[src/rtl/serial_sub_pkg.sv]
// Shared definitions for the bit-serial subtractor: FSM encoding and
// helpers that derive the slice count and counter width from WIDTH/STEP.
package serial_sub_pkg;

  typedef enum logic [1:0] {
    IDLE = 2'd0,
    RUN  = 2'd1,
    DONE = 2'd2
  } state_t;

  // Number of RUN cycles for one operation.
  function automatic int calc_n(input int width, input int step);
    return width / step;
  endfunction

  // Slice counter width; a single-slice operation still needs one bit.
  function automatic int calc_cnt_w(input int n);
    return (n <= 1) ? 1 : $clog2(n);
  endfunction

endpackage

[src/rtl/fs_cell.sv]
// One-bit full subtractor: d = x - y - c, bo is the borrow out.
module fs_cell (
  input  logic x,
  input  logic y,
  input  logic c,
  output logic d,
  output logic bo
);

  assign d  = x ^ y ^ c;
  assign bo = (~x & y) | (~x & c) | (y & c);

endmodule

[src/rtl/serial_subtractor.sv]
// Multi-cycle subtractor: a - b - bin, STEP bits per clock, LSB slice first.
// Results are only published on the final slice so outputs never show partials.
module serial_subtractor
  import serial_sub_pkg::*;
#(
  parameter int WIDTH = 8,
  parameter int STEP  = 1
) (
  input  logic             clk,
  input  logic             rst,
  input  logic             start,
  input  logic [WIDTH-1:0] a,
  input  logic [WIDTH-1:0] b,
  input  logic             bin,
  output logic [WIDTH-1:0] diff,
  output logic             bout,
  output logic             ovf,
  output logic             busy,
  output logic             done
);

  localparam int N     = calc_n(WIDTH, STEP);
  localparam int CNT_W = calc_cnt_w(N);

  state_t             state_q, state_n;
  logic [WIDTH-1:0]   a_q, b_q, acc_q, acc_nxt;
  logic [WIDTH-1:0]   diff_q;
  logic               bout_q, ovf_q, borrow_q;
  logic [CNT_W-1:0]   cnt_q;
  logic [STEP-1:0]    d;
  logic [STEP:0]      c;
  logic               accept, last_slice;

  assign accept     = start && (state_q != RUN);
  assign last_slice = (cnt_q == CNT_W'(N - 1));

  // Slice datapath: STEP cells rippling the borrow from the registered one.
  assign c[0] = borrow_q;
  for (genvar i = 0; i < STEP; i++) begin : g_cell
    fs_cell u_cell (
      .x  (a_q[i]),
      .y  (b_q[i]),
      .c  (c[i]),
      .d  (d[i]),
      .bo (c[i+1])
    );
  end

  // New slice lands at the top; after N shifts the LSB slice sits at bit 0.
  assign acc_nxt = (acc_q >> STEP) | (WIDTH'(d) << (WIDTH - STEP));

  always_ff @(posedge clk) begin
    if (rst) state_q <= IDLE;
    else     state_q <= state_n;
  end

  always_comb begin
    state_n = state_q;
    busy    = 1'b0;
    done    = 1'b0;
    case (state_q)
      IDLE: if (start) state_n = RUN;
      RUN: begin
        busy = 1'b1;
        if (last_slice) state_n = DONE;
      end
      DONE: begin
        done    = 1'b1;
        state_n = start ? RUN : IDLE;
      end
      default: state_n = IDLE;
    endcase
  end

  always_ff @(posedge clk) begin
    if (rst) begin
      a_q      <= '0;
      b_q      <= '0;
      acc_q    <= '0;
      borrow_q <= 1'b0;
      cnt_q    <= '0;
      diff_q   <= '0;
      bout_q   <= 1'b0;
      ovf_q    <= 1'b0;
    end else if (accept) begin
      a_q      <= a;
      b_q      <= b;
      acc_q    <= '0;
      borrow_q <= bin;
      cnt_q    <= '0;
    end else if (state_q == RUN) begin
      a_q      <= a_q >> STEP;
      b_q      <= b_q >> STEP;
      acc_q    <= acc_nxt;
      borrow_q <= c[STEP];
      cnt_q    <= cnt_q + CNT_W'(1);
      if (last_slice) begin
        diff_q <= acc_nxt;
        bout_q <= c[STEP];
        // c[STEP-1] is the borrow into the MSB cell.
        ovf_q  <= c[STEP] ^ c[STEP-1];
      end
    end
  end

  assign diff = diff_q;
  assign bout = bout_q;
  assign ovf  = ovf_q;

endmodule

[config.mk]
export PLATFORM = ihp-sg13g2
export DESIGN_NAME = serial_subtractor
export DESIGN_NICKNAME = d
export VERILOG_FILES = /design/src/rtl/serial_sub_pkg.sv /design/src/rtl/fs_cell.sv /design/src/rtl/serial_subtractor.sv
export SDC_FILE = /design/constraint.sdc
export NUM_CORES = 1
export LEC_CHECK = 0
export ABC_AREA = 0
export BUFFER_PORTS_ARGS = -buffer_cell sg13g2_buf_2
export CELL_PAD_IN_SITES_DETAIL_PLACEMENT = 1
export CELL_PAD_IN_SITES_GLOBAL_PLACEMENT = 1
export CORE_UTILIZATION = 49
export CTS_CLUSTER_SIZE = 8
export DETAILED_ROUTE_END_ITERATION = 6
export GPL_TIMING_DRIVEN = 0
export HOLD_SLACK_MARGIN = 0.15
export PLACE_DENSITY_LB_ADDON = 0.1
export SLEW_MARGIN = 5
export SYNTH_ARGS = -nofsm -noshare
export SYNTH_HDL_FRONTEND = slang
export SYNTH_HIERARCHICAL = 1
export SYNTH_SLANG_ARGS = --single-unit
[constraint.sdc]
create_clock -name clk -period 2.35 [get_ports clk]
set_input_delay 0.3525 -clock clk [delete_from_list [all_inputs] [get_ports clk]]
set_output_delay 0.3525 -clock clk [all_outputs]
set_load 0.02 [all_outputs]
==> results of run 1 <==
-- metrics by stage --
stage	power, mW	instance area [sq um]
after floorplan	1.05	3840
after global placement	1.08	4130
after detailed placement	1.09	4240
after CTS	1.38	4380
after global routing	1.43	4380
final	1.38	4380
-- power groups by stage --
stage / logic, mW / registers (mW) / clock network [mW]
floorplan: 0.0967 / 0.951 / 0
global placement: 0.127 / 0.954 / 0
detailed placement: 0.140 / 0.955 / 0
CTS: 0.140 / 0.944 / 0.299
global route: 0.157 / 0.945 / 0.324
finish: 0.140 / 0.944 / 0.292
-- layout make-up --
type,count,area share (%)
Tie cell,39,6.46
Multi-Input combinational cell,140,32.5
Sequential cell,39,43.6
Inverter,2,0.539
Clock inverter,1,0.124
Clock buffer,9,2.98
Buffer,15,4.68
Timing Repair Buffer,47,9.08
-- layout by cell type, fill, tap and decap left out, types with 12 or more instances in the layout --
master and instances:
nand2_1 15, tiehi 39, buf_4 12, buf_2 36
mux2_1 15, dfrbpq_1 39, buf_1 19, nor2_1 31
nor3_1 20, a21oi_1 12
-- flip-flops by register name, indices dropped and copies added, names as in the netlist --
signal	flops
a_q	8
acc_q	7
b_q	8
borrow_q	1
bout	1
cnt_q	3
diff	8
ovf	1
state_q	2
-- logic make-up (layout without fill, tap and decap cells) --
family	Yosys count	after routing
xor gates and xnor gates	5	5
AOI/OAI and AO/OA	33	33
and+or+nand+nor	87	87
other	1	39
DFF	39	39
buffers and inverters	17	74
muxes	15	15
-- critical path, delay by kind of cell (launching register included) --
kind,cells,cell delay (ns)
AND/OR/NAND/NOR,1,0.11
flip-flops,1,0.19
buffers and inverters,7,1.04
-- final timing paths --
check	from	endpoint	slack, ns
setup reg to reg	state_q[1]	diff[7]	0.79
hold / removal	acc_q[1]	diff[0]	0.31
hold reg to reg	acc_q[1]	diff[0]	0.31
setup / recovery	state_q[1]	busy	0.43
-- synth_stat cells, drive strengths merged, types with 3 or more instances --
cell type / n / area [sq um]
buf: 15 / 205
nor3: 20 / 181
nor2b: 4 / 36.3
dfrbpq: 39 / 1910
nand3: 10 / 90.7
xnor2: 3 / 43.5
mux2: 15 / 272
a21oi: 20 / 225
o21ai: 10 / 90.7
nor2: 33 / 247
nand2: 15 / 109
-- routing by layer --
layer	global-route usage [%]	up-vias
Metal1	-	850
Metal3	10.6	22
Metal4	0.264	0
Metal2	19.2	672
Metal5	0	-
==> results.py, run 1 <==
metrics = {
    "synthesis": {
        "synth_compound_area_share_pct": 9.86,
        "syn_area_per_cell_sq_um": 18.1,
        "netlist_area_sq_um": 3570,
        "synth_comb_area_leader": "simple AND/OR/NAND/NOR gates",
        "synthFlopType": "dfrbpq_1",
        "ys.warnings.count": 4,
        "synth.distinct_cells": 27,
        "yosys.area_share.xor_xnor_pct": 2.03,
        "syn_inst": 197,
        "synth-simple-area-share_pct": 20.3,
        "yosysSeqAreaShare_pct": 53.5,
        "synth_mux_area_share_pct": 7.63,
        "ys_seq_elements": 39,
    },
    "floorplan": {
        "core-area_sq_um": 7070,
        "rows": 22,
        "start_util_pct": 50.5,
        "io_pins": 32,
        "dieWidth_um": 120,
        "fp.dieH_um": 120,
        "n_tap_cell": 0,
        "dieArea_sq_um": 14500,
    },
    "cells_and_area": {
        "fin_nets": 313,
        "area_growth_syn_to_layout_pct": 22.7,
        "fillers": 499,
        "stdcell_count": 292,
        "drive_gt1_share_pct": 21.9,
        "final_util_pct": 62.0,
        "insertedDiodeCount": 0,
        "multiInputGateArea_sq_um": 1420,
        "regArea_sq_um": 1910,
    },
    "clocking": {
        "cts_buffers": 9,
        "clkSinkCount": 39,
        "cts.htree.levels": 3,
        "cts-resized-gates": 0,
        "root_buffer": "buf_4",
        "clock_latency_ns": 0.22,
        "cts_tree": "done",
        "cts_setup_buffers": 0,
        "hold_buffers": 0,
        "path_clk_slew_ns": 0.04,
        "clock_path_buffers": 2,
    },
    "sta": {
        "min_period_ns": 1.92,
        "fin_ws_ns": 0.433,
        "drv_fanout": 0,
        "max_freq_mhz": 522,
        "worstMarginPinSlew_ns": 0.285,
        "relSlewSlack_pct": 88.6,
        "period_share_pct": 81.6,
        "tns_ns": 0,
        "slew_violations": 0,
        "setup_violations": 0,
        "hold_viol": 0,
        "hold_slack_ns": 0.309,
        "grt_setup_unrepaired": "no",
        "skew_ns": 0.00466,
    },
    "global_routing": {
        "grt_max_degree": 9,
        "antenna_found_initial": 0,
        "grt_pass1_wl_um": 11400,
        "grt_pass1_vias": 1743,
        "grt_use_total_pct": 7.24,
        "grt-ovfl-total": 0,
    },
    "outcome": {
        "status": "finished clean",
    },
    "worst_setup_path": {
        "critPathKind": "flop to primary output",
        "cp_common_cell": "buf_1",
        "crit_required_ns": 2.00,
        "worstPathArrival_ns": 1.56,
        "slowest_delay_ns": 0.25,
        "cp_max_fo": 8,
        "path_cells": "nand2b_2 -> buf_8 -> buf_1 -> inv_8 -> buf_1 -> buf_8 -> buf_1 -> buf_2",
        "cp-start-kind": "flop",
        "r2r_cells": 9,
        "cp-end-kind": "primary output",
        "cp_slowest_cell": "buf_1",
    },
    "drt": {
        "avgViaCountPerCell": 5.29,
        "wl_metal4_um": 165,
        "detail_route.wl_per_cell_um": 24.3,
        "ant_nets": 0,
        "wl_metal2_um": 4080,
        "dr_wl_metal3_um": 2860,
        "top_layer_used": "Metal4",
        "first_pass_iters": 6,
        "post-route-drc-count": 0,
        "vias": 1544,
        "drtIter0Drc": 58,
        "drt-total-wl_um": 7110,
    },
    "run": {
        "maxCapViolCount": 0,
    },
    "pwr": {
        "pwr-share-seq_pct": 68.6,
        "pwr-share-comb_pct": 10.2,
        "internal_power_mw": 1.14,
        "switching_share_pct": 17.3,
        "max-vdd-ir-drop_v": 0.00490,
        "powerDensity_nw_per_um2": 314,
        "netSwitchingPower_mw": 0.238,
        "p_leak_nw": 156,
        "clkPwrFrac_pct": 21.2,
    },
    "placement": {
        "portBuffers": 31,
        "placed_cells": 282,
        "dp_slack_ns": 0.678,
        "finalWeightedCongestion": 0.484,
        "dpl.hpwl_um": 5490,
    },
    "hold_path": {
        "min_path_type": "flop to flop",
        "min_path_cells": 2,
    },
}
(Power assumes the default switching activity.)
==> run 2, diff against run 1 <==
--- a/config.mk
+++ b/config.mk
@@ -9,7 +9,7 @@
 export BUFFER_PORTS_ARGS = -buffer_cell sg13g2_buf_2
 export CELL_PAD_IN_SITES_DETAIL_PLACEMENT = 1
 export CELL_PAD_IN_SITES_GLOBAL_PLACEMENT = 1
-export CORE_UTILIZATION = 49
+export CORE_UTILIZATION = 41
 export CTS_CLUSTER_SIZE = 8
 export DETAILED_ROUTE_END_ITERATION = 6
 export GPL_TIMING_DRIVEN = 0
==> constraint.sdc (replaced) <==
create_clock -name clk -period 1.5 [get_ports clk]
set_input_delay 0.225 -clock clk [delete_from_list [all_inputs] [get_ports clk]]
set_output_delay 0.225 -clock clk [all_outputs]
set_load 0.02 [all_outputs]
==> run 2 against run 1 <==
Final cell count unchanged. Clock power up 59%. Combinational power rose by 53%.
==> results.py, run 2 (synthesis gave the netlist of run 1 again) <==
metrics = {
    "pwr": {
        "p_leak_nw": 243,
        "powerDensity_nw_per_um2": 492,
        "max-vdd-ir-drop_v": 0.00321,
    },
    "worst_setup_path": {
        "critPathKind": "flop to primary output",
        "r2r_slack_ns": 0.18,
        "cp-start-kind": "flop",
        "cp_max_fo": 8,
        "worstPathArrival_ns": 1.15,
        "cp-end-kind": "primary output",
        "crit_required_ns": 1.27,
    },
    "sta": {
        "setup_violations": 0,
        "hold_viol": 0,
        "worstMarginPinSlew_ns": 0.296,
        "max_freq_mhz": 725,
        "hold_slack_ns": 0.193,
        "slew_violations": 0,
        "tns_ns": 0,
        "drv_fanout": 0,
        "relSlewSlack_pct": 88.2,
        "period_share_pct": 91.9,
        "skew_ns": 0.00671,
        "min_period_ns": 1.38,
        "grt_setup_unrepaired": "no",
    },
    "outcome": {
        "status": "finished clean",
    },
    "global_routing": {
        "grt_use_total_pct": 6.15,
        "grt_pass1_wl_um": 10900,
        "grt_pass1_vias": 1724,
        "grt_max_degree": 9,
        "grt-ovfl-total": 0,
        "antenna_found_initial": 0,
    },
    "floorplan": {
        "fp.dieH_um": 128,
        "rows": 24,
        "dieArea_sq_um": 16500,
        "start_util_pct": 42.5,
        "n_tap_cell": 0,
        "core-area_sq_um": 8400,
        "io_pins": 32,
        "dieWidth_um": 128,
    },
    "cells_and_area": {
        "regArea_sq_um": 1910,
        "fillers": 596,
        "layout_common_cells": "39 x dfrbpq_1, 39 x tiehi, 38 x buf_2",
        "area_growth_syn_to_layout_pct": 22.8,
        "drive_gt1_share_pct": 22.6,
        "insertedDiodeCount": 0,
        "multiInputGateArea_sq_um": 1420,
        "fin_nets": 313,
    },
    "hold_path": {
        "min_path_type": "primary input to flop",
    },
    "drt": {
        "drtIter0Drc": 48,
        "detail_route.wl_per_cell_um": 23.0,
        "first_pass_iters": 4,
        "vias": 1517,
        "drt-total-wl_um": 6710,
        "ant_nets": 0,
        "avgViaCountPerCell": 5.20,
        "post-route-drc-count": 0,
    },
    "clocking": {
        "cts_buffers": 9,
        "clock_path_buffers": 2,
        "cts_tree": "done",
        "cts.htree.levels": 3,
        "root_buffer": "buf_4",
        "clkSinkCount": 39,
        "path_clk_slew_ns": 0.05,
        "cts_setup_buffers": 0,
        "clock_latency_ns": 0.23,
    },
    "placement": {
        "dpl.hpwl_um": 5200,
        "portBuffers": 31,
        "finalWeightedCongestion": 0.471,
    },
    "run": {
        "maxCapViolCount": 0,
    },
}
-- run 2: cell types whose count changed in the layout (fill, tap and decap cells not counted) --
cell and change:
buf_2 +2, buf_1 -2
-- run 2: cell type report --
type                    count  area share (%)
plain buffers              15            4.68
clock inverters             1           0.124
tie cells                  39            6.46
multi-input cells         140            32.5
repair buffers             47            9.15
flip-flops and latches     39            43.6
inverters                   2           0.538
clock buffers               9            2.98
-- run 2: final timing paths --
kind,start,end,cells past startpoint
hold reg to reg,acc_q[1],diff[0],2
setup reg to reg,state_q[1],diff[0],9
setup / recovery,state_q[1],busy,7
hold / removal,b[7],b_q[7],3
-- run 2: per-stage QoR --
step	power, mW	cells	cell area (sq um)	setup slack [ns]	utilization [%]
5_1_grt	2.24	292	4380	0.0248	52.1
3_5_place_dp	1.71	282	4240	0.00192	50.5
4_1_cts	2.17	292	4380	0.0202	52.1
3_3_place_gp	1.69	266	4130	0.544	49.1
2_1_floorplan	1.64	235	3840	0.739	-
6_report	2.16	292	4380	0.121	52.1
-- run 2: power breakdown --
part           internal, mW  switching (mW)
logic                 0.102           0.112
clock network         0.222           0.242
registers              1.46          0.0198
total                  1.78           0.373
-- run 2: timing repair --
| item | in CTS | in global routing |
|---|---|---|
| resized for setup | 1 | 1 |
| endpoints found under the setup margin | 12 | 10 |
| hold buffers | 0 | 0 |
-- run 2: worst max-delay path, stage by stage (launching register included) --
cell      delay, ns
dfrbpq_1       0.19
nand2b_2       0.11
buf_8          0.08
buf_2          0.14
inv_8          0.04
buf_2          0.15
buf_8          0.11
buf_2          0.09
-- run 2: metal layers --
layer / track usage, % / wire length (um) / vias up
Metal4: 0 / 14 / 0
Metal2: 15.1 / 3620 / 661
Metal3: 10.1 / 3070 / 6
Metal5: 0 / 0 / -
Metal1: - / - / 850
==> run 3, diff against run 2 <==
--- a/config.mk
+++ b/config.mk
@@ -8,13 +8,13 @@
 export ABC_AREA = 0
 export BUFFER_PORTS_ARGS = -buffer_cell sg13g2_buf_2
 export CELL_PAD_IN_SITES_DETAIL_PLACEMENT = 1
-export CELL_PAD_IN_SITES_GLOBAL_PLACEMENT = 1
-export CORE_UTILIZATION = 41
+export CELL_PAD_IN_SITES_GLOBAL_PLACEMENT = 2
+export CORE_UTILIZATION = 35
 export CTS_CLUSTER_SIZE = 8
 export DETAILED_ROUTE_END_ITERATION = 6
 export GPL_TIMING_DRIVEN = 0
 export HOLD_SLACK_MARGIN = 0.15
-export PLACE_DENSITY_LB_ADDON = 0.1
+export PLACE_DENSITY = 0.88
 export SLEW_MARGIN = 5
 export SYNTH_ARGS = -nofsm -noshare
 export SYNTH_HDL_FRONTEND = slang
==> run 3 against run 2 <==
Design area is 0.75% higher. Utilization is 7.4 points lower. Non-clock buffer count stayed put. Setup slack better by 0.0015 ns. Clock power is 1% lower. Sequential share of layout area is 0.32 points lower. Power is 0.20% higher. Critical path depth is 1 higher. Combinational power is 5% higher. Register-to-register slack better by 0.06 ns. Via count is 1.4% higher. Die area is 12% higher. Critical path type unchanged. Largest power group unchanged.
==> results.py, run 3 (synthesis gave the netlist of run 1 again) <==
metrics = {
    "outcome": {
        "status": "finished clean",
    },
    "worst_setup_path": {
        "cp_max_fo": 8,
        "crit_required_ns": 1.27,
        "worstPathArrival_ns": 1.15,
        "cp-start-kind": "flop",
        "cp-end-kind": "primary output",
        "critPathKind": "flop to primary output",
    },
    "drt": {
        "post-route-drc-count": 0,
        "vias": 1538,
        "wl_metal4_um": 76,
        "first_pass_iters": 4,
        "drtIter0Drc": 81,
        "ant_nets": 0,
        "dr_wl_metal3_um": 2990,
        "drt-total-wl_um": 7070,
        "avgViaCountPerCell": 5.27,
        "detail_route.wl_per_cell_um": 24.2,
        "wl_metal2_um": 4010,
    },
    "cells_and_area": {
        "regArea_sq_um": 1910,
        "area_growth_syn_to_layout_pct": 23.7,
        "insertedDiodeCount": 0,
        "final_util_pct": 44.8,
        "fin_nets": 313,
        "layout_common_cells": "39 x dfrbpq_1, 39 x tiehi, 35 x buf_2",
        "fillers": 686,
        "stdcell_count": 292,
        "drive_gt1_share_pct": 22.9,
        "multiInputGateArea_sq_um": 1420,
    },
    "run": {
        "maxCapViolCount": 0,
    },
    "placement": {
        "finalWeightedCongestion": 0.470,
        "portBuffers": 31,
        "dpl.hpwl_um": 5580,
        "placed_cells": 282,
    },
    "sta": {
        "min_period_ns": 1.38,
        "tns_ns": 0,
        "slew_violations": 0,
        "period_share_pct": 91.8,
        "skew_ns": 0.00667,
        "setup_violations": 0,
        "grt_setup_unrepaired": "no",
        "relSlewSlack_pct": 89.4,
        "hold_viol": 0,
        "worstMarginPinSlew_ns": 0.265,
        "max_freq_mhz": 726,
        "drv_fanout": 0,
    },
    "global_routing": {
        "grtUsagemetal3_pct": 9.04,
        "grt_use_total_pct": 5.68,
        "use_metal4_pct": 0,
        "grt_use_metal2_pct": 14.3,
        "grt_pass1_wl_um": 11400,
        "grt_max_degree": 9,
        "antenna_found_initial": 0,
        "grt_pass1_vias": 1714,
        "grt.busiest_layer": "Metal2",
        "grt-ovfl-total": 0,
    },
    "floorplan": {
        "io_pins": 32,
        "rows": 26,
        "dieWidth_um": 136,
        "dieArea_sq_um": 18500,
        "n_tap_cell": 0,
        "fp.dieH_um": 136,
        "core-area_sq_um": 9860,
        "start_util_pct": 36.2,
    },
    "clocking": {
        "path_clk_slew_ns": 0.04,
        "root_buffer": "buf_4",
        "cts.htree.levels": 3,
        "cts_tree": "done",
        "clock_latency_ns": 0.22,
        "cts_buffers": 9,
        "clock_path_buffers": 2,
        "clkSinkCount": 39,
    },
    "pwr": {
        "fin_total_pwr_mw": 2.16,
        "max-vdd-ir-drop_v": 0.00469,
        "powerDensity_nw_per_um2": 490,
        "p_leak_nw": 337,
    },
    "hold_path": {
        "min_path_type": "primary input to flop",
    },
}
[run 3: cell types whose count changed in the layout (fill, tap and decap cells not counted)]
cell   before  now
buf_1      17   16
buf_4      12   15
buf_8       4    5
buf_2      38   35
[run 3: cell type report]
class                      instances  area share (%)
timing repair buffer              47            9.82
inverter                           2           0.534
tie                               39            6.41
clock buffer                       9            2.96
buffer                            15            4.64
clock inverter                     1           0.123
multi-input combinational        140            32.2
sequential                        39            43.3
[run 3: critical path, stage by stage (launching register included)]
cell and delay [ns]:
dfrbpq_1 0.18, nand2b_2 0.11, buf_8 0.08, buf_4 0.11
inv_8 0.03, buf_4 0.13, buf_8 0.09, buf_4 0.11
buf_8 0.08
[run 3: path summary, 6_finish.rpt]
path	start	endpoint	slack, ns	depth (start not counted)
worst max-delay path	state_q[1]	busy	0.12	8
worst min-delay path	a[7]	a_q[7]	0.20	3
worst max register to register	state_q[1]	bout	0.24	9
worst min register to register	ovf	ovf	0.30	2
[run 3: per-layer routing]
metal,share of wire (%),vias to the layer above
Metal1,-,853
Metal4,1.1,0
Metal3,42,13
Metal5,0,-
Metal2,57,672
[run 3: stage by stage]
stage | setup WS, ns | cell area (sq um) | hold slack (ns)
after CTS | 0.0456 | 4390 | 0.183
after detailed placement | -0.0590 | 4240 | 0.296
after global routing | 0.0225 | 4410 | 0.180
after floorplan | 0.739 | 3840 | 0.278
final | 0.123 | 4410 | 0.195
after global placement | 0.549 | 4130 | 0.292
[run 3: where the power goes]
part	switching, mW	total (mW)	internal [mW]
Sequential	0.0199	1.48	1.46
Combinational	0.116	0.225	0.108
Clock	0.236	0.458	0.222
Total	0.372	2.16	1.79
[run 3: timing repair]
| item | 4_1_cts | 5_1_grt |
|---|---|---|
| gates cloned | 0 | 0 |
| endpoints found under the setup margin | 15 | 1 |
| hold endpoints to repair | 0 | 0 |
| setup buffers | 0 | 0 |
| resized for setup | 5 | 2 |
| hold buffers | 0 | 0 |
